This design was run with a modified .lib file in place of the original IHP SG13G2 PDK's. Gate delays, capacitances and power were changed (see the excerpt below), so these are not the results of the original IHP SG13G2. The PDK's .lef, .gds and wire RC files are unchanged.

$ cat src/rtl/fp_align_stage.sv
// FP32 adder align/add stage: accepts an operand pair, aligns the smaller mantissa by
// iterative right shifts with guard/round/sticky tracking, then adds or subtracts.
module fp_align_stage #(
    parameter int SHIFT_PER_CYCLE = 1
) (
    input  logic        clk,
    input  logic        rst_n,
    input  logic        in_valid,
    output logic        in_ready,
    input  logic [31:0] a,
    input  logic [31:0] b,
    output logic        out_valid,
    input  logic        out_ready,
    output logic [31:0] a_out,
    output logic [31:0] b_out,
    output logic [23:0] aligned_result,
    output logic        aligned_sign,
    output logic [7:0]  exponent_out,
    output logic        carry_out,
    output logic        guard_bit,
    output logic        round_bit,
    output logic        sticky_bit
);

    localparam logic [1:0] ST_IDLE  = 2'd0;
    localparam logic [1:0] ST_SHIFT = 2'd1;
    localparam logic [1:0] ST_ADD   = 2'd2;
    localparam logic [1:0] ST_DONE  = 2'd3;

    localparam logic [7:0] STEP_MAX = 8'(SHIFT_PER_CYCLE);

    logic [1:0]  state;
    logic        l_sign;
    logic        s_sign;
    logic [7:0]  l_exp;
    logic [23:0] l_mant;
    logic [26:0] s_ext;      // {mant24, guard, round, sticky}
    logic [7:0]  remaining;
    logic        special;

    logic        a_hid, b_hid;
    logic [7:0]  a_eff, b_eff;
    logic        a_ge_b;
    logic        in_special;
    logic [7:0]  diff;
    logic [7:0]  step;
    logic [26:0] lost_mask;
    logic [26:0] shifted;
    logic [24:0] sum25;
    logic [26:0] sub27;

    always_comb begin
        a_hid      = |a[30:23];
        b_hid      = |b[30:23];
        a_eff      = a_hid ? a[30:23] : 8'd1;
        b_eff      = b_hid ? b[30:23] : 8'd1;
        a_ge_b     = (a[30:0] >= b[30:0]);
        in_special = (&a[30:23]) | (&b[30:23]);
        diff       = a_ge_b ? (a_eff - b_eff) : (b_eff - a_eff);

        step      = (remaining < STEP_MAX) ? remaining : STEP_MAX;
        lost_mask = (27'd1 << step) - 27'd1;
        // anything shifted past the sticky position folds back into sticky
        shifted   = (s_ext >> step) | {26'd0, |(s_ext & lost_mask)};

        sum25 = {1'b0, l_mant} + {1'b0, s_ext[26:3]};
        sub27 = {l_mant, 3'b000} - s_ext;
    end

    assign in_ready  = (state == ST_IDLE);
    assign out_valid = (state == ST_DONE);

    always_ff @(posedge clk or negedge rst_n) begin
        if (!rst_n) begin
            state          <= ST_IDLE;
            l_sign         <= 1'b0;
            s_sign         <= 1'b0;
            l_exp          <= 8'd0;
            l_mant         <= 24'd0;
            s_ext          <= 27'd0;
            remaining      <= 8'd0;
            special        <= 1'b0;
            a_out          <= 32'd0;
            b_out          <= 32'd0;
            aligned_result <= 24'd0;
            aligned_sign   <= 1'b0;
            exponent_out   <= 8'd0;
            carry_out      <= 1'b0;
            guard_bit      <= 1'b0;
            round_bit      <= 1'b0;
            sticky_bit     <= 1'b0;
        end else begin
            case (state)
                ST_IDLE: begin
                    if (in_valid) begin
                        a_out     <= a;
                        b_out     <= b;
                        special   <= in_special;
                        remaining <= in_special ? 8'd0 : diff;
                        if (a_ge_b) begin
                            l_sign <= a[31];
                            l_exp  <= a[30:23];
                            l_mant <= {a_hid, a[22:0]};
                            s_sign <= b[31];
                            s_ext  <= {b_hid, b[22:0], 3'b000};
                        end else begin
                            l_sign <= b[31];
                            l_exp  <= b[30:23];
                            l_mant <= {b_hid, b[22:0]};
                            s_sign <= a[31];
                            s_ext  <= {a_hid, a[22:0], 3'b000};
                        end
                        state <= ST_SHIFT;
                    end
                end
                ST_SHIFT: begin
                    if (remaining == 8'd0) begin
                        state <= ST_ADD;
                    end else if (remaining >= 8'd27) begin
                        s_ext     <= {26'd0, |s_ext};
                        remaining <= 8'd0;
                    end else begin
                        s_ext     <= shifted;
                        remaining <= remaining - step;
                    end
                end
                ST_ADD: begin
                    exponent_out <= special ? 8'hFF : l_exp;
                    if (l_sign == s_sign) begin
                        {carry_out, aligned_result} <= sum25;
                        {guard_bit, round_bit, sticky_bit} <= s_ext[2:0];
                        aligned_sign <= l_sign;
                    end else begin
                        {aligned_result, guard_bit, round_bit, sticky_bit} <= sub27;
                        carry_out    <= 1'b0;
                        aligned_sign <= (sub27 == 27'd0) ? 1'b0 : l_sign;
                    end
                    state <= ST_DONE;
                end
                ST_DONE: begin
                    if (out_ready) state <= ST_IDLE;
                end
                default: state <= ST_IDLE;
            endcase
        end
    end

endmodule

$ cat config.mk
export PLATFORM = ihp-sg13g2
export DESIGN_NAME = fp_align_stage
export DESIGN_NICKNAME = d
export VERILOG_FILES = /design/src/rtl/fp_align_stage.sv
export SDC_FILE = /design/constraint.sdc
export NUM_CORES = 1
export LEC_CHECK = 0
export BUFFER_PORTS_ARGS = -buffer_cell sg13g2_buf_2
export CORE_MARGIN = 24
export CORE_UTILIZATION = 54
export CTS_CLUSTER_DIAMETER = 200
export CTS_CLUSTER_SIZE = 7
export DETAILED_ROUTE_END_ITERATION = 10
export LIB_FILES = /design/modified/sg13g2_stdcell_typ_1p20V_25C.lib
export PLACE_DENSITY = 0.77
export SLEW_MARGIN = 20
export SYNTH_ARGS = -nofsm -noshare
export SYNTH_HDL_FRONTEND = slang
export SYNTH_SLANG_ARGS = --single-unit
$ cat constraint.sdc
create_clock -name clk -period 2.1 [get_ports clk]
set_input_delay 0.42 -clock clk [delete_from_list [all_inputs] [get_ports clk]]
set_output_delay 0.42 -clock clk [all_outputs]
set_load 0.05 [all_outputs]
$ cat ihp-sg13g2_excerpts/config.mk
# Some lines of ihp-sg13g2/config.mk
# A value set with ?= is a default, which the design's own settings replace.
export DONT_USE_CELLS += \
sg13g2_lgcp_1 \
sg13g2_sighold \
sg13g2_slgcp_1 \
sg13g2_dfrbp_2
export IO_PLACER_V ?= Metal2
export IO_PLACER_H ?= Metal3
export CORE_MARGIN ?= 17.5
export PLACE_DENSITY ?= 0.65
export MIN_ROUTING_LAYER    ?= Metal2
export MAX_ROUTING_LAYER    ?= Metal5
$ cat ihp-sg13g2_excerpts/tech.lef
# Some lines of ihp-sg13g2/lef/sg13g2_tech.lef
LAYER Metal2
  TYPE ROUTING ;
  DIRECTION VERTICAL ;
  PITCH 0.48 ;
  WIDTH 0.20 ;
END Metal2
LAYER Metal3
  TYPE ROUTING ;
  DIRECTION HORIZONTAL ;
  PITCH 0.42 ;
  WIDTH 0.20 ;
END Metal3
LAYER Metal4
  TYPE ROUTING ;
  DIRECTION VERTICAL ;
  PITCH 0.48 ;
  WIDTH 0.20 ;
END Metal4
LAYER Metal5
  TYPE ROUTING ;
  DIRECTION HORIZONTAL ;
  PITCH 0.42 ;
  WIDTH 0.20 ;
END Metal5
# Some lines of ihp-sg13g2/lef/sg13g2_stdcell.lef
SITE CoreSite
  CLASS CORE ;
  SIZE 0.48 BY 3.78 ;
END CoreSite
$ cat ihp-sg13g2_excerpts/setRC.tcl
# Some lines of ihp-sg13g2/setRC.tcl
# Resistance in kohm and capacitance in pF, per um of wire. Final timing uses extracted values instead.
set_layer_rc -layer Metal2 -resistance 2.53519E-03 -capacitance 1.69121E-04
set_layer_rc -layer Metal3 -resistance 1.54329E-03 -capacitance 1.82832E-04
set_layer_rc -layer Metal4 -resistance 6.31424E-04 -capacitance 1.66454E-04
set_layer_rc -layer Metal5 -resistance 6.84051E-04 -capacitance 8.57431E-05
set_wire_rc -signal -resistance 2.07259E-03 -capacitance 1.73072E-04
set_wire_rc -clock -resistance 2.48603E-03 -capacitance 1.44812E-04
$ cat ihp-sg13g2_excerpts/modified/cells.lib
/* modified .lib (not the original values) */
/* Excerpt of the modified library that the flow read. Cells: for some kinds of gate, the type with
   the most instances after synthesis of the first run. It also covers part of the worst setup path
   after synthesis of the first run. Delay tables are given for some arcs of that path, cut to the
   rows and columns near its slews and loads. Where several tables fit an arc's edges, the slowest
   sets its delay; tables that set no delay on this path are left out. The other tables are samples,
   cut to their first index points. Everything else is left out. */
/* /design/modified/sg13g2_stdcell_typ_1p20V_25C.lib (modified) */
library (sg13g2_stdcell_typ_1p20V_25C) {
  delay_model : table_lookup;
  capacitive_load_unit (1,pf);
  leakage_power_unit : "1pW";
  time_unit : "1ns";
  voltage_unit : "1V";
  nom_voltage : 1.2;
  power_lut_template (POWER_7x7ds1) {
    variable_1 : input_transition_time;
    variable_2 : total_output_net_capacitance;
  }
  lu_table_template (TIMING_DELAY_7x7ds1) {
    variable_1 : input_net_transition;
    variable_2 : total_output_net_capacitance;
  }
  power_lut_template (passive_POWER_7x1ds1) {
    variable_1 : input_transition_time;
  }
  cell (sg13g2_a21oi_1) {
    area : 9.072;
    cell_leakage_power : 88.1473;
    pin (Y) {
      direction : "output";
      function : "!((A1*A2)+B1)";
    }
    pin (A1) {
      direction : "input";
      capacitance : 0.00310434;
      rise_capacitance : 0.0030755;
      fall_capacitance : 0.00313318;
    }
    pin (A2) {
      direction : "input";
      capacitance : 0.00314097;
      rise_capacitance : 0.00318869;
      fall_capacitance : 0.00309325;
    }
    pin (B1) {
      direction : "input";
      capacitance : 0.00296464;
      rise_capacitance : 0.00303726;
      fall_capacitance : 0.00289202;
    }
  }
  cell (sg13g2_a221oi_1) {
    area : 14.5152;
    pin (Y) {
      direction : "output";
      function : "!((A1*A2)+(B1*B2)+C1)";
      timing () {
        related_pin : "B2";
        timing_sense : negative_unate;
        timing_type : combinational;
        when : "(A1 * !A2 * B1 * !C1)";
        cell_rise (TIMING_DELAY_7x7ds1) {
          index_1 ("0.0186, 0.0966");
          index_2 ("0.001, 0.0234");
          values ( \
            "0.107336, 0.3069", \
            "0.136267, 0.33759" \
          );
        }
      }
    }
    pin (A1) {
      direction : "input";
      capacitance : 0.00305555;
      rise_capacitance : 0.00302949;
      fall_capacitance : 0.00308161;
    }
    pin (A2) {
      direction : "input";
      capacitance : 0.00309254;
      rise_capacitance : 0.00314228;
      fall_capacitance : 0.00304282;
    }
    pin (B1) {
      direction : "input";
      capacitance : 0.00301227;
      rise_capacitance : 0.0030037;
      fall_capacitance : 0.00302084;
    }
    pin (B2) {
      direction : "input";
      capacitance : 0.00311121;
      rise_capacitance : 0.00317781;
      fall_capacitance : 0.00304462;
    }
    pin (C1) {
      direction : "input";
      capacitance : 0.00294158;
      rise_capacitance : 0.00302137;
      fall_capacitance : 0.00286178;
    }
  }
  cell (sg13g2_and2_1) {
    area : 9.072;
    cell_leakage_power : 218.8;
    pin (X) {
      direction : "output";
      function : "(A*B)";
      timing () {
        related_pin : "A";
        timing_sense : positive_unate;
        timing_type : combinational;
        cell_rise (TIMING_DELAY_7x7ds1) {
          index_1 ("0.0186, 0.0966, 0.174");
          index_2 ("0.001, 0.0234");
          values ( \
            "0.0430934, 0.0878033", \
            "0.0640167, 0.109359", \
            "0.0777472, 0.123627" \
          );
        }
      }
    }
    pin (A) {
      direction : "input";
      capacitance : 0.00279682;
      rise_capacitance : 0.00279881;
      fall_capacitance : 0.00279481;
    }
    pin (B) {
      direction : "input";
      capacitance : 0.00278973;
      rise_capacitance : 0.00284845;
      fall_capacitance : 0.00273101;
    }
  }
  cell (sg13g2_buf_1) {
    area : 7.2576;
    cell_leakage_power : 140.103;
    pin (X) {
      direction : "output";
      function : "A";
    }
    pin (A) {
      direction : "input";
      capacitance : 0.00282924;
      rise_capacitance : 0.00286591;
      fall_capacitance : 0.00279256;
    }
  }
  cell (sg13g2_buf_2) {
    area : 9.072;
    pin (X) {
      direction : "output";
      function : "A";
      timing () {
        related_pin : "A";
        timing_sense : positive_unate;
        timing_type : combinational;
        cell_rise (TIMING_DELAY_7x7ds1) {
          index_1 ("0.0186, 0.0966, 0.174");
          index_2 ("0.001, 0.0468, 0.078, 0.1296");
          values ( \
            "0.0605538, 0.136298, 0.183564, 0.261271", \
            "0.100989, 0.177901, 0.225115, 0.302768", \
            "0.127152, 0.205663, 0.25295, 0.330699" \
          );
        }
      }
    }
    pin (A) {
      direction : "input";
      capacitance : 0.00327407;
      rise_capacitance : 0.00332875;
      fall_capacitance : 0.0032194;
    }
  }
  cell (sg13g2_dfrbpq_1) {
    area : 48.9888;
    cell_leakage_power : 617.724;
    pin (Q) {
      direction : "output";
      function : "IQ";
      timing () {
        related_pin : "CLK";
        timing_sense : non_unate;
        timing_type : rising_edge;
        cell_rise (TIMING_DELAY_7x7ds1) {
          index_1 ("0.0186, 0.0966, 0.174");
          index_2 ("0.001, 0.0234, 0.039");
          values ( \
            "0.142244, 0.201616, 0.241034", \
            "0.176434, 0.236329, 0.275852", \
            "0.199792, 0.259578, 0.299091" \
          );
        }
      }
    }
    pin (CLK) {
      direction : "input";
      capacitance : 0.0026312;
      rise_capacitance : 0.00282088;
      fall_capacitance : 0.00240989;
      internal_power () {
        rise_power (passive_POWER_7x1ds1) {
          index_1 ("0.0186, 0.0966");
          values ( \
            "0.0140294, 0.0135388" \
          );
        }
      }
    }
    pin (D) {
      direction : "input";
      capacitance : 0.00134864;
      rise_capacitance : 0.00133905;
      fall_capacitance : 0.00135823;
    }
    pin (RESET_B) {
      direction : "input";
      capacitance : 0.00483233;
      rise_capacitance : 0.00484176;
      fall_capacitance : 0.00482446;
    }
    ff (IQ,IQN) {
      clear : "RESET_B'";
      clocked_on : "CLK";
      next_state : "D";
    }
  }
  cell (sg13g2_inv_1) {
    area : 5.4432;
    cell_leakage_power : 76.8639;
    pin (Y) {
      direction : "output";
      function : "!(A)";
      timing () {
        related_pin : "A";
        timing_sense : negative_unate;
        timing_type : combinational;
        cell_rise (TIMING_DELAY_7x7ds1) {
          index_1 ("0.0186, 0.0966");
          index_2 ("0.001, 0.0234");
          values ( \
            "0.0152179, 0.0628237", \
            "0.0294767, 0.0942605" \
          );
        }
      }
    }
    pin (A) {
      direction : "input";
      capacitance : 0.0028101;
      rise_capacitance : 0.00286082;
      fall_capacitance : 0.0027594;
    }
  }
  cell (sg13g2_mux2_1) {
    area : 18.144;
    cell_leakage_power : 187.218;
    pin (X) {
      direction : "output";
      function : "(!S*A0)+(S*A1)";
      timing () {
        related_pin : "S";
        timing_sense : negative_unate;
        timing_type : combinational;
        when : "(A0 * !A1)";
        cell_fall (TIMING_DELAY_7x7ds1) {
          index_1 ("0.0966, 0.174, 0.3294");
          index_2 ("0.001, 0.0234");
          values ( \
            "0.118674, 0.164218", \
            "0.133354, 0.178816", \
            "0.15441, 0.199936" \
          );
        }
      }
      internal_power () {
        related_pin : "S";
        rise_power (POWER_7x7ds1) {
          index_1 ("0.0186, 0.0966, 0.174");
          index_2 ("0.001, 0.0234, 0.039");
          values ( \
            "0.0137967, 0.0143752, 0.014417", \
            "0.0136579, 0.014207, 0.0142958", \
            "0.0136104, 0.014052, 0.0141456" \
          );
        }
      }
    }
    pin (A0) {
      direction : "input";
      capacitance : 0.00364252;
      rise_capacitance : 0.00369814;
      fall_capacitance : 0.00358688;
    }
    pin (A1) {
      direction : "input";
      capacitance : 0.00377884;
      rise_capacitance : 0.00383424;
      fall_capacitance : 0.00372344;
    }
    pin (S) {
      direction : "input";
      capacitance : 0.00661591;
      rise_capacitance : 0.00667653;
      fall_capacitance : 0.00655528;
    }
  }
  cell (sg13g2_nand2_1) {
    area : 7.2576;
    cell_leakage_power : 127.556;
    pin (Y) {
      direction : "output";
      function : "!(A*B)";
      timing () {
        related_pin : "B";
        timing_sense : negative_unate;
        timing_type : combinational;
        cell_fall (TIMING_DELAY_7x7ds1) {
          index_1 ("0.0186, 0.0966");
          index_2 ("0.001, 0.0234, 0.039");
          values ( \
            "0.0378658, 0.138429, 0.207208", \
            "0.06447, 0.178265, 0.24789" \
          );
        }
      }
    }
    pin (A) {
      direction : "input";
      capacitance : 0.00259734;
      rise_capacitance : 0.00263488;
      fall_capacitance : 0.0025598;
    }
    pin (B) {
      direction : "input";
      capacitance : 0.00268031;
      rise_capacitance : 0.00278643;
      fall_capacitance : 0.00257418;
    }
  }
  cell (sg13g2_nor2_1) {
    area : 7.2576;
    cell_leakage_power : 124.385;
    pin (Y) {
      direction : "output";
      function : "!(A+B)";
    }
    pin (A) {
      direction : "input";
      capacitance : 0.00349678;
      rise_capacitance : 0.00346401;
      fall_capacitance : 0.00352956;
    }
    pin (B) {
      direction : "input";
      capacitance : 0.00335692;
      rise_capacitance : 0.00344169;
      fall_capacitance : 0.00327214;
    }
  }
  cell (sg13g2_nor4_1) {
    area : 10.8864;
    pin (Y) {
      direction : "output";
      function : "!(A+B+C+D)";
      timing () {
        related_pin : "A";
        timing_sense : negative_unate;
        timing_type : combinational;
        cell_rise (TIMING_DELAY_7x7ds1) {
          index_1 ("0.0186, 0.0966");
          index_2 ("0.001, 0.0234");
          values ( \
            "0.0984895, 0.325212", \
            "0.119987, 0.347372" \
          );
        }
      }
    }
    pin (A) {
      direction : "input";
      capacitance : 0.00343476;
      rise_capacitance : 0.00339526;
      fall_capacitance : 0.00347425;
    }
    pin (B) {
      direction : "input";
      capacitance : 0.00345345;
      rise_capacitance : 0.00344295;
      fall_capacitance : 0.00346394;
    }
    pin (C) {
      direction : "input";
      capacitance : 0.00341818;
      rise_capacitance : 0.0034341;
      fall_capacitance : 0.00340225;
    }
    pin (D) {
      direction : "input";
      capacitance : 0.00325748;
      rise_capacitance : 0.00336313;
      fall_capacitance : 0.00315184;
    }
  }
  cell (sg13g2_o21ai_1) {
    area : 9.072;
    cell_leakage_power : 160.833;
    pin (Y) {
      direction : "output";
      function : "!((A1+A2)*B1)";
      timing () {
        related_pin : "B1";
        timing_sense : negative_unate;
        timing_type : combinational;
        when : "(!A1 * A2)";
        cell_rise (TIMING_DELAY_7x7ds1) {
          index_1 ("0.0186, 0.0966");
          index_2 ("0.001, 0.0234");
          values ( \
            "0.01861, 0.0737427", \
            "0.0354943, 0.104552" \
          );
        }
      }
      internal_power () {
        related_pin : "B1";
        rise_power (POWER_7x7ds1) {
          index_1 ("0.0186, 0.0966, 0.174");
          index_2 ("0.001, 0.0234, 0.039");
          values ( \
            "0.00188149, 0.00245205, 0.00244358", \
            "0.0017111, 0.00218983, 0.00223313", \
            "0.00187584, 0.00202912, 0.00218061" \
          );
        }
      }
    }
    pin (A1) {
      direction : "input";
      capacitance : 0.00300068;
      rise_capacitance : 0.00308312;
      fall_capacitance : 0.00291824;
    }
    pin (A2) {
      direction : "input";
      capacitance : 0.00297313;
      rise_capacitance : 0.00313951;
      fall_capacitance : 0.00280676;
    }
    pin (B1) {
      direction : "input";
      capacitance : 0.00285657;
      rise_capacitance : 0.00293666;
      fall_capacitance : 0.00277648;
    }
  }
  cell (sg13g2_or2_1) {
    area : 9.072;
    cell_leakage_power : 119.491;
    pin (X) {
      direction : "output";
      function : "(A+B)";
      timing () {
        related_pin : "A";
        timing_sense : positive_unate;
        timing_type : combinational;
        cell_rise (TIMING_DELAY_7x7ds1) {
          index_1 ("0.0186, 0.0966, 0.174");
          index_2 ("0.001, 0.0234");
          values ( \
            "0.043966, 0.095426", \
            "0.0729537, 0.124822", \
            "0.0916477, 0.144194" \
          );
        }
      }
    }
    pin (A) {
      direction : "input";
      capacitance : 0.00232062;
      rise_capacitance : 0.00231174;
      fall_capacitance : 0.0023295;
    }
    pin (B) {
      direction : "input";
      capacitance : 0.00215929;
      rise_capacitance : 0.00220802;
      fall_capacitance : 0.00211055;
    }
  }
  cell (sg13g2_xnor2_1) {
    area : 14.5152;
    cell_leakage_power : 200.61;
    pin (Y) {
      direction : "output";
      function : "!(A^B)";
      timing () {
        related_pin : "A";
        timing_sense : non_unate;
        timing_type : combinational;
        cell_rise (TIMING_DELAY_7x7ds1) {
          index_1 ("0.0186, 0.0966");
          index_2 ("0.001, 0.0234");
          values ( \
            "0.0582038, 0.199464", \
            "0.0876734, 0.233884" \
          );
        }
      }
    }
    pin (A) {
      direction : "input";
      capacitance : 0.00517205;
      rise_capacitance : 0.00520258;
      fall_capacitance : 0.00514151;
    }
    pin (B) {
      direction : "input";
      capacitance : 0.00468125;
      rise_capacitance : 0.00470084;
      fall_capacitance : 0.00466165;
    }
  }
}
(results with the modified .lib)
Word level (Yosys, flattened, before mapping)
Cells that the tools add are included.

Register bits after elaboration: 173. Input bits: 68. Output and inout bits: 103. Logic and storage cells: 82.

Add/sub/neg operators: 6. $lt $le $gt $ge: 3. Eq/ne operators: 8. Shift operators: 2. Muxes and demuxes: 30. Bitwise gates (word level): 3. Reductions and logical operators: 13.

Operator list (count): 2-to-1 mux 27 bit (4); 2-to-1 mux 8 bit (10); one-hot mux 27 bit (2 select lines) (1); OR reduction 27 bit (2); 2-to-1 mux 24 bit (2); >= comparator 31 bit (1); AND 27 bit (1); logical NOT 27 bit (1); OR 27 x 1 -> 27 bit (1); << shifter 1 x 8 -> 27 bit, first input constant (1); >> shifter 27 x 8 -> 27 bit (1); subtractor 27 x 1 -> 27 bit, second input constant (1); subtractor 27 bit (1); adder 24 x 24 -> 25 bit (1); subtractor 8 bit (3); one-hot mux 8 bit (2 select lines) (1); AND reduction 8 bit (2); OR reduction 8 bit (2); >= comparator 8 x 5 -> 1 bit, second input constant (1); logical NOT 8 bit (1); < comparator 8 x 1 -> 1 bit, second input constant (1); 2-to-1 mux 1 bit (8); one-hot mux 2 bit (4 select lines) (1); 2-to-1 mux 2 bit (3); 10 further kinds (14).

Longest topological paths before layout
Gate-level depths: netlist of the first run.

Depth after elaboration: 10. Gate-level depth with buffers: 17. Gate-level depth less buffers: 12.

Worst setup path before layout of the first run
Ideal clock, no wire load.

Kind: input -> register. From: input a[24]. To: register l_mant[12]. Setup time: 108 ps. Arrival time: 1881 ps. Required time: 1992 ps. Setup slack: 111 ps. Cell stages on the path: 14. Path buffers: 4. Cells stage by stage: buf_1 inv_1 nand2_1 a21o_1 a221oi_1 a221oi_1 o21ai_1 a22oi_1 nor4_1 buf_2 buf_8 buf_2 mux2_1 mux2_1.

Word-level cells in the longest chain between the ends: 2.

RTL lines: from (decl) (RTL line 10) `input logic [31:0] a,`; >= comparator 31 bit (RTL line 57) `a_ge_b = (a[30:0] >= b[30:0]);`; 2-to-1 mux 24 bit (RTL line 100) `if (a_ge_b) begin`; to (signal assigned) (RTL line 103) `l_mant <= {a_hid, a[22:0]};`; to (signal assigned) (RTL line 109) `l_mant <= {b_hid, b[22:0]};`; to (decl) (RTL line 36) `logic [23:0] l_mant;`.

Every way passes these cells. A chain may end at the register's enable or synchronous reset.

Final worst setup path of the first run
From: register l_mant[4]. To: register aligned_sign.

Word-level cells in the longest chain between the ends: 4.

RTL lines: subtractor 27 bit (RTL line 67) `sub27 = {l_mant, 3'b000} - s_ext;`; logical NOT 27 bit (RTL line 136) `aligned_sign <= (sub27 == 27'd0) ? 1'b0 : l_sign;`; 2-to-1 mux 1 bit (RTL line 136); 2-to-1 mux 1 bit (RTL line 129) `if (l_sign == s_sign) begin`; to (signal assigned) (RTL line 132) `aligned_sign <= l_sign;`; to (signal assigned) (RTL line 136); to (decl) (RTL line 17) `output logic aligned_sign,`.

Every way passes these cells.

Use of the excerpt's cells after synthesis of the first run
Instances and area: o21ai_1 (count 188, area of all instances 1705.5 um^2); dfrbpq_1 (count 173, area of all instances 8475.1 um^2); nand2_1 (count 167, area of all instances 1212.0 um^2); mux2_1 (count 119, area of all instances 2159.1 um^2); nor2_1 (count 91, area of all instances 660.4 um^2); inv_1 (count 86, area of all instances 468.1 um^2); a21oi_1 (count 80, area of all instances 725.8 um^2); buf_1 (count 64, area of all instances 464.5 um^2); xnor2_1 (count 44, area of all instances 638.7 um^2); a221oi_1 (count 35, area of all instances 508.0 um^2); and2_1 (count 26, area of all instances 235.9 um^2); buf_2 (count 19, area of all instances 172.4 um^2); nor4_1 (count 17, area of all instances 185.1 um^2); or2_1 (count 11, area of all instances 99.8 um^2); types not in the excerpt (25) (count 311, area of all instances 3663.8 um^2); all cells (count 1431, area of all instances 21374.2 um^2).

Slew, load and delay along the worst setup path after synthesis of the first run
Ideal clock, no wire load.

Kind: input -> register. Input arrival: 0.4200 ns.

Arc by arc: buf_1 (arc A -> X, transitions fall -> fall, input slew 0.0000 ns, load capacitance 0.0211 pF, cell delay 0.1017 ns); inv_1 (arc A -> Y, transitions fall -> rise, input slew 0.0788 ns, load capacitance 0.0187 pF, cell delay 0.0744 ns); nand2_1 (arc B -> Y, transitions rise -> fall, input slew 0.0672 ns, load capacitance 0.0059 pF, cell delay 0.0784 ns); a21o_1 (arc A1 -> X, transitions fall -> fall, input slew 0.0544 ns, load capacitance 0.0030 pF, cell delay 0.1116 ns); a221oi_1 (arc B2 -> Y, transitions fall -> rise, input slew 0.0278 ns, load capacitance 0.0030 pF, cell delay 0.1288 ns); a221oi_1 (arc C1 -> Y, transitions rise -> fall, input slew 0.1096 ns, load capacitance 0.0028 pF, cell delay 0.0586 ns); o21ai_1 (arc B1 -> Y, transitions fall -> rise, input slew 0.0814 ns, load capacitance 0.0032 pF, cell delay 0.0386 ns); a22oi_1 (arc A1 -> Y, transitions rise -> fall, input slew 0.0493 ns, load capacitance 0.0070 pF, cell delay 0.0836 ns); nor4_1 (arc A -> Y, transitions fall -> rise, input slew 0.0706 ns, load capacitance 0.0033 pF, cell delay 0.1364 ns); buf_2 (arc A -> X, transitions rise -> rise, input slew 0.1019 ns, load capacitance 0.0343 pF, cell delay 0.1588 ns); buf_8 (arc A -> X, transitions rise -> rise, input slew 0.0878 ns, load capacitance 0.0418 pF, cell delay 0.1140 ns); buf_2 (arc A -> X, transitions rise -> rise, input slew 0.0399 ns, load capacitance 0.0632 pF, cell delay 0.1725 ns); mux2_1 (arc S -> X, transitions rise -> fall, input slew 0.1483 ns, load capacitance 0.0037 pF, cell delay 0.1340 ns); mux2_1 (arc A1 -> X, transitions fall -> fall, input slew 0.0254 ns, load capacitance 0.0014 pF, cell delay 0.0697 ns).

Arrival time: 1.8812 ns. Required time: 1.9920 ns. Setup slack: 0.1108 ns.

(results with the modified .lib)
==> summary.txt, run 1 <==
Global route
  – Vias in the first global route: 11,730
  – Largest net degree at the start of global routing: 17
  – GRT Total Usage: 11.00%
  – Global-route wire length before repair: 79,420 um
  – Initial antenna violation count: 0
  – Grt ovf: 0

STA
  – Slew Limit Fails: 0
  – Tmin final: roughly 2200 ps
  – Max-fanout violation count: 1
  – Final worst path period share: 102.6%
  – Skew final: around 7.5 ps
  – RSZ-0062 raised after global routing: yes
  – Final setup fails: 1
  – F_max: 464.3 MHz
  – Worst Hold Slack: 156.7 ps
  – Final worst slack: -53.69 ps
  – Relative slew slack: 75.82%
  – Final hold vios: 0
  – Setup_tns: -53.69 ps
  – Worst-margin pin slew: 606.2 ps

Die
  – Die Height: approximately 250 um
  – Die ar.: around 61,000 um^2
  – Starting Density: 55.80%
  – Top-level I/O count: approximately 170
  – Chip Width: between 200 and 250 um
  – Row cnt: 51
  – Tap Count: 0
  – CORE AREA: 38,310 um^2

Finish
  – Area taken by multi-input logic gates: 11,190 um^2
  – Fillers: 1,904
  – Sequential Area: 8475 um^2
  – Final nets: 1,889
  – Antenna diode count: 0
  – Final Cell Area: 25,480 um^2
  – Fin cells: 1,832
  – Area Overhead vs Synth: 19.22%
  – Layout cell share with drive strength beyond 1: 15.28%

Run
  – Max-Cap Viols: 0

Power and ir drop
  – PwrDens: 1013 nW/um^2
  – Leakage power: 1.001 uW
  – Worst vdd ir: 0.01984 V

Routing
  – Highest routed layer: Metal5
  – Routed WL per cell: about 28 um
  – Via-per-instance ratio: ~6.4
  – First DRT Iteration DRCs: between 700 and 800
  – Routed Metal2 length: between 20,000 and 25,000 um
  – DR DRC count: 0
  – Post-route ant nets: 0
  – Detailed Routing Iterations Pass 1: 5
  – Via count: approximately 12,000
  – Total length of routed Metal3 wires: 24,360 um
  – Metal4 WL: between 2000 and 3000 um
  – Total wire length: 51,970 um

Placed design
  – Placed insts: between 1,500 and 2,000
  – PortBufs: 170
  – HPWL Detailed: 41,980 um
  – Placement Setup Slack: -244.5 ps
  – Placer Congestion: 0.5547
  – Placed inst area: 23,790 um^2

Clocking
  – Clock transition at path regs: 30 ps
  – CTS tree: built
  – CTS Sinks: 173
  – Cts hold-fix bufs: 0
  – CTS Buf Count: 49
  – Worst-Skew Late Latency: 450 ps
  – Clock Tree Buf Depth: 3
  – Clk root buf: buf_8
  – Htree depth: 5

Min path
  – Hold Crit Class: input port to flip-flop

Synth
  – Post-synth top area share: roughly two fifths
  – Syn Area/Cell: 14.94 um^2
  – Cell area after synthesis: 21,380 um^2
  – Top-count cell post-synth: o21ai_1
  – #FFs+latches synth: around 170
  – Top post-synthesis cells by area: dfrbpq_1 (40%), mux2_1 (10%), o21ai_1 (8.0%), nand2_1 (5.7%), a21oi_1 (3.4%)
  – Largest area contributor in the netlist: dfrbpq_1
  – Seq/Total Area, Yosys: just under 40%
  – Synth Net Count: between 1,000 and 1,500
  – Dominant synthesized flop cell: dfrbpq_1
  – Post-synth cell types: 39
  – Synth Warn #: 1
  – Post-Syn Instances: between 1,000 and 1,500
  – Post-synth top cells: o21ai_1 (188), dfrbpq_1 (173), nand2_1 (167)

Critical path
  – Crit path capture: aligned_sign$_DFFE_PN0P_
  – Critical Path Fanout Max: 3
  – Worst setup EP type: flip-flop
  – Reg2reg setup slack: -50 ps
  – Launch point of the worst path: l_mant[4]$_DFFE_PN0P_
  – Crit path arrival time: 2490 ps
  – Reg-to-Reg Start: l_mant[4]$_DFFE_PN0P_
  – Data required, critical path: 2430 ps
  – Crit Path Category: flip-flop to flip-flop
  – Capture point of the worst reg-to-reg path: aligned_sign$_DFFE_PN0P_
  – Critical Path Source Type: flip-flop
  – Reg2reg path depth: 13

Status
  – Status: finished, violations left
  – Failing checks: fanout limit, setup timing
## report_power, final
group,internal (uW),switching (uW),total (uW)
combinational,5320,6290,11600
sequential,8420,840,9260
clock,3730,1200,4940
## registers in the layout, indices dropped and copies added (netlist names)
register / cells
sticky_bit: 1
remaining: 8
exponent_out: 8
special: 1
l_sign: 1
aligned_sign: 1
round_bit: 1
l_mant: 24
a_out: 32
state: 2
l_exp: 8
carry_out: 1
s_sign: 1
guard_bit: 1
b_out: 32
s_ext: 27
aligned_result: 24
## per-stage QoR
| stage | util [%] | power [uW] |
|---|---|---|
| floorplan | - | 17750 |
| global placement | 62.09 | 20290 |
| detailed placement | 62.09 | 20570 |
| CTS | 66.26 | 25560 |
| global route | 66.52 | 26970 |
| finish | 66.52 | 25810 |
## kinds of logic after synthesis
logic type / count (synthesis) / share of synthesized area [%]
DFF: 173 / 39.65
muxes: 121 / 10.29
buffers and inverters: 201 / 8.039
and+or+nand+nor: 511 / 20.71
xor gates and xnor gates: 66 / 4.482
AOI/OAI and AO/OA: 359 / 16.83
## final cells by class
cell class              instances  area share [%]
inverters                      91           1.979
flip-flops and latches        173           33.26
clock buffers                  49           5.902
multi-input cells            1057           43.90
clock inverters                13          0.2777
repair buffers                449           14.68
## cells in the final DEF, fill, tap and decap left out, types with 3 or more instances in the layout
cell / instances
a21o_1: 19
a21oi_1: 80
a21oi_2: 4
a221oi_1: 35
a22oi_1: 33
and2_1: 26
and3_1: 10
buf_1: 242
buf_16: 16
buf_2: 199
buf_8: 40
dfrbpq_1: 173
inv_1: 99
inv_2: 5
mux2_1: 119
nand2_1: 167
nand2b_1: 41
nand2b_2: 3
nand3_1: 24
nand3b_1: 5
nand4_1: 13
nor2_1: 91
nor2b_1: 42
nor3_1: 35
nor3_2: 3
nor4_1: 17
o21ai_1: 188
or2_1: 11
or3_1: 6
or4_1: 8
xnor2_1: 44
xor2_1: 22
## per-layer routing
metal	global-route usage (%)	vias up
Metal5	0	-
Metal4	0.7393	9
Metal3	18.57	437
Metal2	25.43	5451
Metal1	-	5851
## worst max-delay path, cell delays in order (launching register included)
cell and delay [ps]:
dfrbpq_1 170, nand2b_2 150, nor2b_1 80, a221oi_1 160
nand3_1 120, buf_2 120, a221oi_1 200, o21ai_1 100
a221oi_1 250, a21oi_2 80, xnor2_1 110, nand4_1 270
nor4_2 150, a21oi_2 80
## timing repair
action / CTS / global route
pin swaps: 5 / 16
setup buffers: 3 / 11
resized for setup: 1 / 9
cloned: 0 / 0
setup endpoints to repair: 1 / 7
## how the worst min path moves through the flow
stage                                           to                            from  slack, ps  cells past startpoint
floorplan                 remaining[4]$_DFFE_PN0P_        remaining[4]$_DFFE_PN0P_        230                      2
global route                  state[0]$_DFFE_PN0P_                        in_valid        120                      3
finish                        state[0]$_DFFE_PN0P_                        in_valid        160                      3
detailed placement           guard_bit$_DFFE_PN0P_           guard_bit$_DFFE_PN0P_        250                      2
global placement    aligned_result[21]$_DFFE_PN0P_  aligned_result[21]$_DFFE_PN0P_        240                      2
CTS                           state[0]$_DFFE_PN0P_                        in_valid        130                      3
Power figures use the tool's default switching activity.
==> run 2: changes to the inputs <==
--- a/config.mk
+++ b/config.mk
@@ -6,13 +6,14 @@
 export NUM_CORES = 1
 export LEC_CHECK = 0
 export BUFFER_PORTS_ARGS = -buffer_cell sg13g2_buf_2
-export CORE_MARGIN = 24
+export CORE_MARGIN = 20
 export CORE_UTILIZATION = 54
 export CTS_CLUSTER_DIAMETER = 200
 export CTS_CLUSTER_SIZE = 7
 export DETAILED_ROUTE_END_ITERATION = 10
 export LIB_FILES = /design/modified/sg13g2_stdcell_typ_1p20V_25C.lib
 export PLACE_DENSITY = 0.77
+export SKIP_CTS_REPAIR_TIMING = 1
 export SLEW_MARGIN = 20
 export SYNTH_ARGS = -nofsm -noshare
 export SYNTH_HDL_FRONTEND = slang
(results with the modified .lib)
==> run 2 against run 1 <==
Worst hold slack improved by 8.0 ps. Register-to-register slack improved by 100 ps. Critical path type unchanged. Sequential power barely moved. Highest routed layer unchanged. Largest cell class unchanged. Largest power group unchanged. Power fell by 0.89%. The flow finishes with violations (fanout limit).
==> summary.txt, run 2 (same netlist as run 1, synthesis figures left out) <==
Status
  – Status: finished, violations left
  – Failing checks: fanout limit

Routing
  – Post-route ant nets: 0 (unchanged)
  – DR DRC count: 0 (unchanged)
  – Via-per-instance ratio: 6.383 (-0.46%)
  – Detailed Routing Iterations Pass 1: 5 (unchanged)
  – Routed WL per cell: 27.68 um (-2.4%)
  – Total wire length: 51,120 um (-1.6%)
  – First DRT Iteration DRCs: 771 (-0.52%)
  – Via count: 11,790 (+0.36%)

Critical path
  – Reg-to-Reg Start: l_mant[4]$_DFFE_PN0P_
  – Crit path arrival time: 2380 ps (-110 ps)
  – Capture point of the worst reg-to-reg path: aligned_sign$_DFFE_PN0P_
  – Critical Path Source Type: flip-flop
  – Crit Path Category: flip-flop to flip-flop
  – Worst setup EP type: flip-flop
  – Data required, critical path: 2430 ps (about the same)
  – Critical Path Fanout Max: 3 (unchanged)
  – Reg2reg path depth: 12 (-1)
  – Reg2reg setup slack: 50 ps (+100 ps)

Die
  – Tap Count: 0 (unchanged)
  – Die Height: 239.0 um (-3.2%)
  – Top-level I/O count: 171 (unchanged)
  – Starting Density: 55.80% (unchanged)
  – CORE AREA: 38,310 um^2 (unchanged)
  – Row cnt: 51 (unchanged)
  – Die ar.: 57,100 um^2 (-6.4%)
  – Chip Width: 239.0 um (-3.2%)

Global route
  – Initial antenna violation count: 0 (unchanged)
  – Grt ovf: 0 (unchanged)
  – GRT Total Usage: 11.57% (+0.57 points)
  – Vias in the first global route: 11,750 (+0.11%)
  – Global-route wire length before repair: 78,610 um (-1.0%)
  – Largest net degree at the start of global routing: 17 (unchanged)

Power and ir drop
  – PwrDens: 998.6 nW/um^2 (-1.4%)
  – Leakage power: 0.9881 uW (-1.3%)
  – Worst vdd ir: 0.02060 V (+3.8%)

Finish
  – Sequential Area: 8479 um^2 (about the same)
  – Fillers: 1,921 (+0.89%)
  – Area Overhead vs Synth: 19.85%
  – Layout cell share with drive strength beyond 1: 15.11% (-0.18 points)
  – Antenna diode count: 0 (unchanged)
  – Final nets: 1,904 (+0.79%)
  – Leading cell type in the layout, fill and taps excluded: buf_1
  – Final Core Density: 66.87% (+0.35 points)
  – Largest regs: a_out x32, b_out x32, s_ext x27
  – Fin cells: 1,847 (+0.82%)
  – Area taken by multi-input logic gates: 11,190 um^2 (unchanged)
  – Most frequent cells in the layout: buf_1 (260), buf_2 (191), o21ai_1 (188), dfrbpq_1 (171), nand2_1 (167)

Placed design
  – PortBufs: 170 (unchanged)
  – Placer Congestion: 0.5803 (+4.6%)
  – Placed insts: 1,776 (+1.1%)
  – Placement Setup Slack: -199.4 ps (+45.07 ps)
  – HPWL Detailed: 41,110 um (-2.1%)

STA
  – Setup_tns: 0 ps (+53.69 ps)
  – Slew Limit Fails: 0 (unchanged)
  – Relative slew slack: 81.77% (+5.9 points)
  – Final worst path period share: 97.68% (-4.9 points)
  – Max-fanout violation count: 1 (unchanged)
  – Final worst slack: 48.74 ps (+102.4 ps)
  – RSZ-0062 raised after global routing: yes
  – Tmin final: 2051 ps (-102.4 ps)
  – Skew final: 8.886 ps (+1.416 ps)
  – Worst-margin pin slew: 457.1 ps (-149.1 ps)
  – Final hold vios: 0 (unchanged)
  – Final setup fails: 0 (-1)
  – F_max: 487.5 MHz (+5.0%)

Clocking
  – Clock Tree Buf Depth: 3 (unchanged)
  – CTS Buf Count: 49 (unchanged)
  – CTS Sinks: 173 (unchanged)
  – Clk root buf: buf_8
  – Htree depth: 5 (unchanged)
  – Clock transition at path regs: 30 ps (about the same)
  – Worst-Skew Late Latency: 450 ps (about the same)
  – CTS tree: built

Run
  – Max-Cap Viols: 0 (unchanged)

Min path
  – Hold depth: 2 (-1)
  – Hold_sp: b[31]
  – Hold Crit Class: input port to flip-flop
  – Hold EP: b_out[31]$_DFFE_PN0P_
run 2: area by class of cell:
type / instances / share of cell area, %
Clock buffer: 49 / 5.872
Clock inverter: 13 / 0.2762
Inverter: 91 / 1.969
Multi-Input combinational cell: 1057 / 43.67
Sequential cell: 173 / 33.10
Timing Repair Buffer: 464 / 15.11
run 2: per-stage QoR:
step	instance area, um^2	total power, uW	hold slack (ps)
2_1_floorplan	21380	17750	232.8
3_3_place_gp	23960	20160	241.9
3_5_place_dp	23960	20420	246.2
4_1_cts	25540	25400	136.7
5_1_grt	25620	26690	115.7
6_report	25620	25580	164.7
run 2: routing by layer:
layer	global-route usage, %	vias up	wire (um)	part of all wire, %
Metal2	27.00	5464	24220	47
Metal3	19.81	444	24330	48
Metal1	-	5876	-	-
Metal5	0	-	27	0.053
Metal4	0.2115	6	2548	5.0
run 2: worst max path at each step:
| stage | start | to | slack (ps) |
|---|---|---|---|
| after floorplan | a[24] | l_mant[12]$_DFFE_PN0P_ | 110 |
| after detailed placement | a[13] | s_ext[16]$_DFFE_PN0P_ | -200 |
| after CTS | s_ext[0]$_DFFE_PN0P_ | aligned_sign$_DFFE_PN0P_ | 20 |
| final | l_mant[4]$_DFFE_PN0P_ | aligned_sign$_DFFE_PN0P_ | 50 |
| after global routing | l_mant[8]$_DFFE_PN0P_ | aligned_sign$_DFFE_PN0P_ | -80 |
| after global placement | a[27] | s_ext[5]$_DFFE_PN0P_ | -180 |
run 2: power breakdown:
part	internal [uW]	switching [uW]
Clock	3730	1210
Sequential	8420	838
Combinational	5160	6210
run 2: critical path: stages (launching register included):
cell and delay (ps):
dfrbpq_1 160, nand2b_2 140, nor2b_1 80, a221oi_1 160, nand3_1 190, a221oi_1 260
o21ai_1 100, a221oi_1 240, a21oi_2 80, xnor2_1 100, nand4_1 230, nor4_2 140
a21oi_2 80
==> run 3: changes to the inputs <==
--- a/config.mk
+++ b/config.mk
@@ -8,10 +8,11 @@
 export BUFFER_PORTS_ARGS = -buffer_cell sg13g2_buf_2
 export CORE_MARGIN = 20
 export CORE_UTILIZATION = 54
-export CTS_CLUSTER_DIAMETER = 200
+export CTS_CLUSTER_DIAMETER = 80
 export CTS_CLUSTER_SIZE = 7
 export DETAILED_ROUTE_END_ITERATION = 10
 export LIB_FILES = /design/modified/sg13g2_stdcell_typ_1p20V_25C.lib
+export MAX_ROUTING_LAYER = Metal4
 export PLACE_DENSITY = 0.77
 export SKIP_CTS_REPAIR_TIMING = 1
 export SLEW_MARGIN = 20
(results with the modified .lib)
==> run 3 against run 2 <==
The run still ends with fanout limit unresolved. Largest power group unchanged. Critical path depth unchanged. Worst hold slack improved by 2.3 ps. Final area barely moved. Sequential share of layout area hardly changed. Die area did not move. Clock-buffer cell count stayed put. First-iteration DRC count fell by 0.13%.
==> summary.txt, run 3 (same netlist as run 1, synthesis figures left out) <==
Finish
  – Sequential Area: 8484 um^2 (about the same)
  – Final Cell Area: 25,620 um^2 (about the same)
  – Leading cell type in the layout, fill and taps excluded: buf_1
  – Largest regs: a_out x32, b_out x32, s_ext x27
  – Antenna diode count: 0 (unchanged)
  – Fillers: 1,917 (-0.21%)
  – Final nets: 1,904 (unchanged)
  – Area Overhead vs Synth: 19.87% (about the same)
  – Layout cell share with drive strength beyond 1: 15.27% (+0.16 points)
  – Most frequent cells in the layout: buf_1 (260), buf_2 (191), o21ai_1 (188), dfrbpq_1 (168), nand2_1 (167)
  – Area taken by multi-input logic gates: 11,190 um^2 (unchanged)

Die
  – Die Height: 239.0 um (unchanged)
  – Tap Count: 0 (unchanged)
  – Die ar.: 57,100 um^2 (unchanged)
  – Row cnt: 51 (unchanged)
  – CORE AREA: 38,310 um^2 (unchanged)
  – Starting Density: 55.80% (unchanged)
  – Top-level I/O count: 171 (unchanged)
  – Chip Width: 239.0 um (unchanged)

Clocking
  – Clk root buf: buf_8
  – Clock transition at path regs: 30 ps (about the same)
  – CTS Sinks: 173 (unchanged)
  – Clock Tree Buf Depth: 3 (unchanged)
  – Htree depth: 5 (unchanged)
  – CTS Buf Count: 49 (unchanged)
  – Worst-Skew Late Latency: 450 ps (about the same)
  – CTS tree: built

Routing
  – Total wire length: 50,920 um (-0.40%)
  – Routed Metal2 length: 23,770 um (-1.9%)
  – Routed WL per cell: 27.57 um (-0.40%)
  – Total length of routed Metal3 wires: 24,250 um (-0.31%)
  – Detailed Routing Iterations Pass 1: 5 (unchanged)
  – Highest routed layer: Metal4
  – DR DRC count: 0 (unchanged)
  – Via-per-instance ratio: 6.389 (about the same)
  – Via count: 11,800 (+0.093%)
  – First DRT Iteration DRCs: 770 (-0.13%)
  – Post-route ant nets: 0 (unchanged)
  – Metal4 WL: 2898 um (+14%)

Critical path
  – Crit Path Category: flip-flop to flip-flop
  – Critical Path Fanout Max: 3 (unchanged)
  – Crit path arrival time: 2430 ps (+50 ps)
  – Data required, critical path: 2440 ps (about the same)
  – Worst setup EP type: flip-flop
  – Critical Path Source Type: flip-flop

Placed design
  – PortBufs: 170 (unchanged)
  – Placer Congestion: 0.7288 (+26%)
  – Placement Setup Slack: -199.4 ps (unchanged)
  – Placed inst area: 23,960 um^2 (unchanged)
  – HPWL Detailed: 41,110 um (unchanged)

Status
  – Failing checks: fanout limit
  – Status: finished, violations left

Global route
  – Initial antenna violation count: 0 (unchanged)
  – Global-route wire length before repair: 78,780 um (+0.21%)
  – Vias in the first global route: 11,810 (+0.55%)
  – Grt ovf: 0 (unchanged)
  – Largest net degree at the start of global routing: 17 (unchanged)
  – GRT Total Usage: 16.04% (+4.5 points)

STA
  – Tmin final: 2088 ps (+36.78 ps)
  – Slew Limit Fails: 0 (unchanged)
  – Skew final: 9.110 ps (+0.2244 ps)
  – Final worst path period share: 99.43% (+1.8 points)
  – F_max: 478.9 MHz (-1.8%)
  – Final hold vios: 0 (unchanged)
  – Worst Hold Slack: 167.0 ps (+2.305 ps)
  – Relative slew slack: 82.05% (+0.28 points)
  – Final setup fails: 0 (unchanged)
  – Final worst slack: 11.96 ps (-36.78 ps)
  – RSZ-0062 raised after global routing: yes
  – Max-fanout violation count: 1 (unchanged)
  – Worst-margin pin slew: 450.1 ps (-6.999 ps)

Power and ir drop
  – PwrDens: 998.2 nW/um^2 (about the same)
  – Leakage power: 0.9887 uW (about the same)
  – Worst vdd ir: 0.02059 V (about the same)

Min path
  – Hold Crit Class: input port to flip-flop

Run
  – Max-Cap Viols: 0 (unchanged)
==> run 3: changes by cell type in the layout (fill, tap and decap cells not counted) <==
cell	delta
dfrbpq_2	+3
dfrbpq_1	-3
==> run 3: power breakdown <==
part | internal [uW] | switching, uW
Clock | 3730 | 1210
Combinational | 5160 | 6200
Sequential | 8430 | 841
Total | 17300 | 8250
==> run 3: final timing paths <==
kind	startpoint	end	slack (ps)	cells after the start
worst max-delay path	s_ext[5]$_DFFE_PN0P_	aligned_sign$_DFFE_PN0P_	10	12
worst min-delay path	b[31]	b_out[31]$_DFFE_PN0P_	170	2
worst max register to register	s_ext[5]$_DFFE_PN0P_	aligned_sign$_DFFE_PN0P_	10	12
worst min register to register	aligned_result[12]$_DFFE_PN0P_	aligned_result[12]$_DFFE_PN0P_	250	2
max in group asynchronous	rst_n	l_mant[8]$_DFFE_PN0P_	1190	4
min in group asynchronous	rst_n	a_out[25]$_DFFE_PN0P_	400	2
==> run 3: worst max-delay path, cell delays in order, from the launching register on <==
cell	delay, ps
dfrbpq_1	170
nand2b_2	110
a21oi_1	70
a221oi_1	190
nand3_1	200
a221oi_1	260
o21ai_1	100
a221oi_1	250
a21oi_2	80
xnor2_1	100
nand4_1	230
nor4_2	160
a21oi_2	80
==> run 3: area by class of cell <==
class / count / area share (%)
Clock buffer: 49 / 5.870
Clock inverter: 13 / 0.2762
Inverter: 91 / 1.969
Multi-Input combinational cell: 1057 / 43.66
Sequential cell: 173 / 33.11
Timing Repair Buffer: 464 / 15.11
==> run 3: per-stage QoR <==
step	total power [uW]	std cells	utilization [%]	TNS [ps]
after floorplan	17750	1431	-	0
after global placement	20160	1776	62.55	-6865
after detailed placement	20420	1776	62.55	-8330
after CTS	25400	1838	66.66	0
after global routing	26700	1847	66.88	-135.9
final	25580	1847	66.88	0
==> run 3: metal layers <==
| metal | global-route usage (%) | vias to the layer above |
|---|---|---|
| Metal1 | - | 5877 |
| Metal2 | 27.18 | 5440 |
| Metal3 | 19.71 | 484 |
| Metal4 | 0.2115 | 0 |
| Metal5 | - | - |
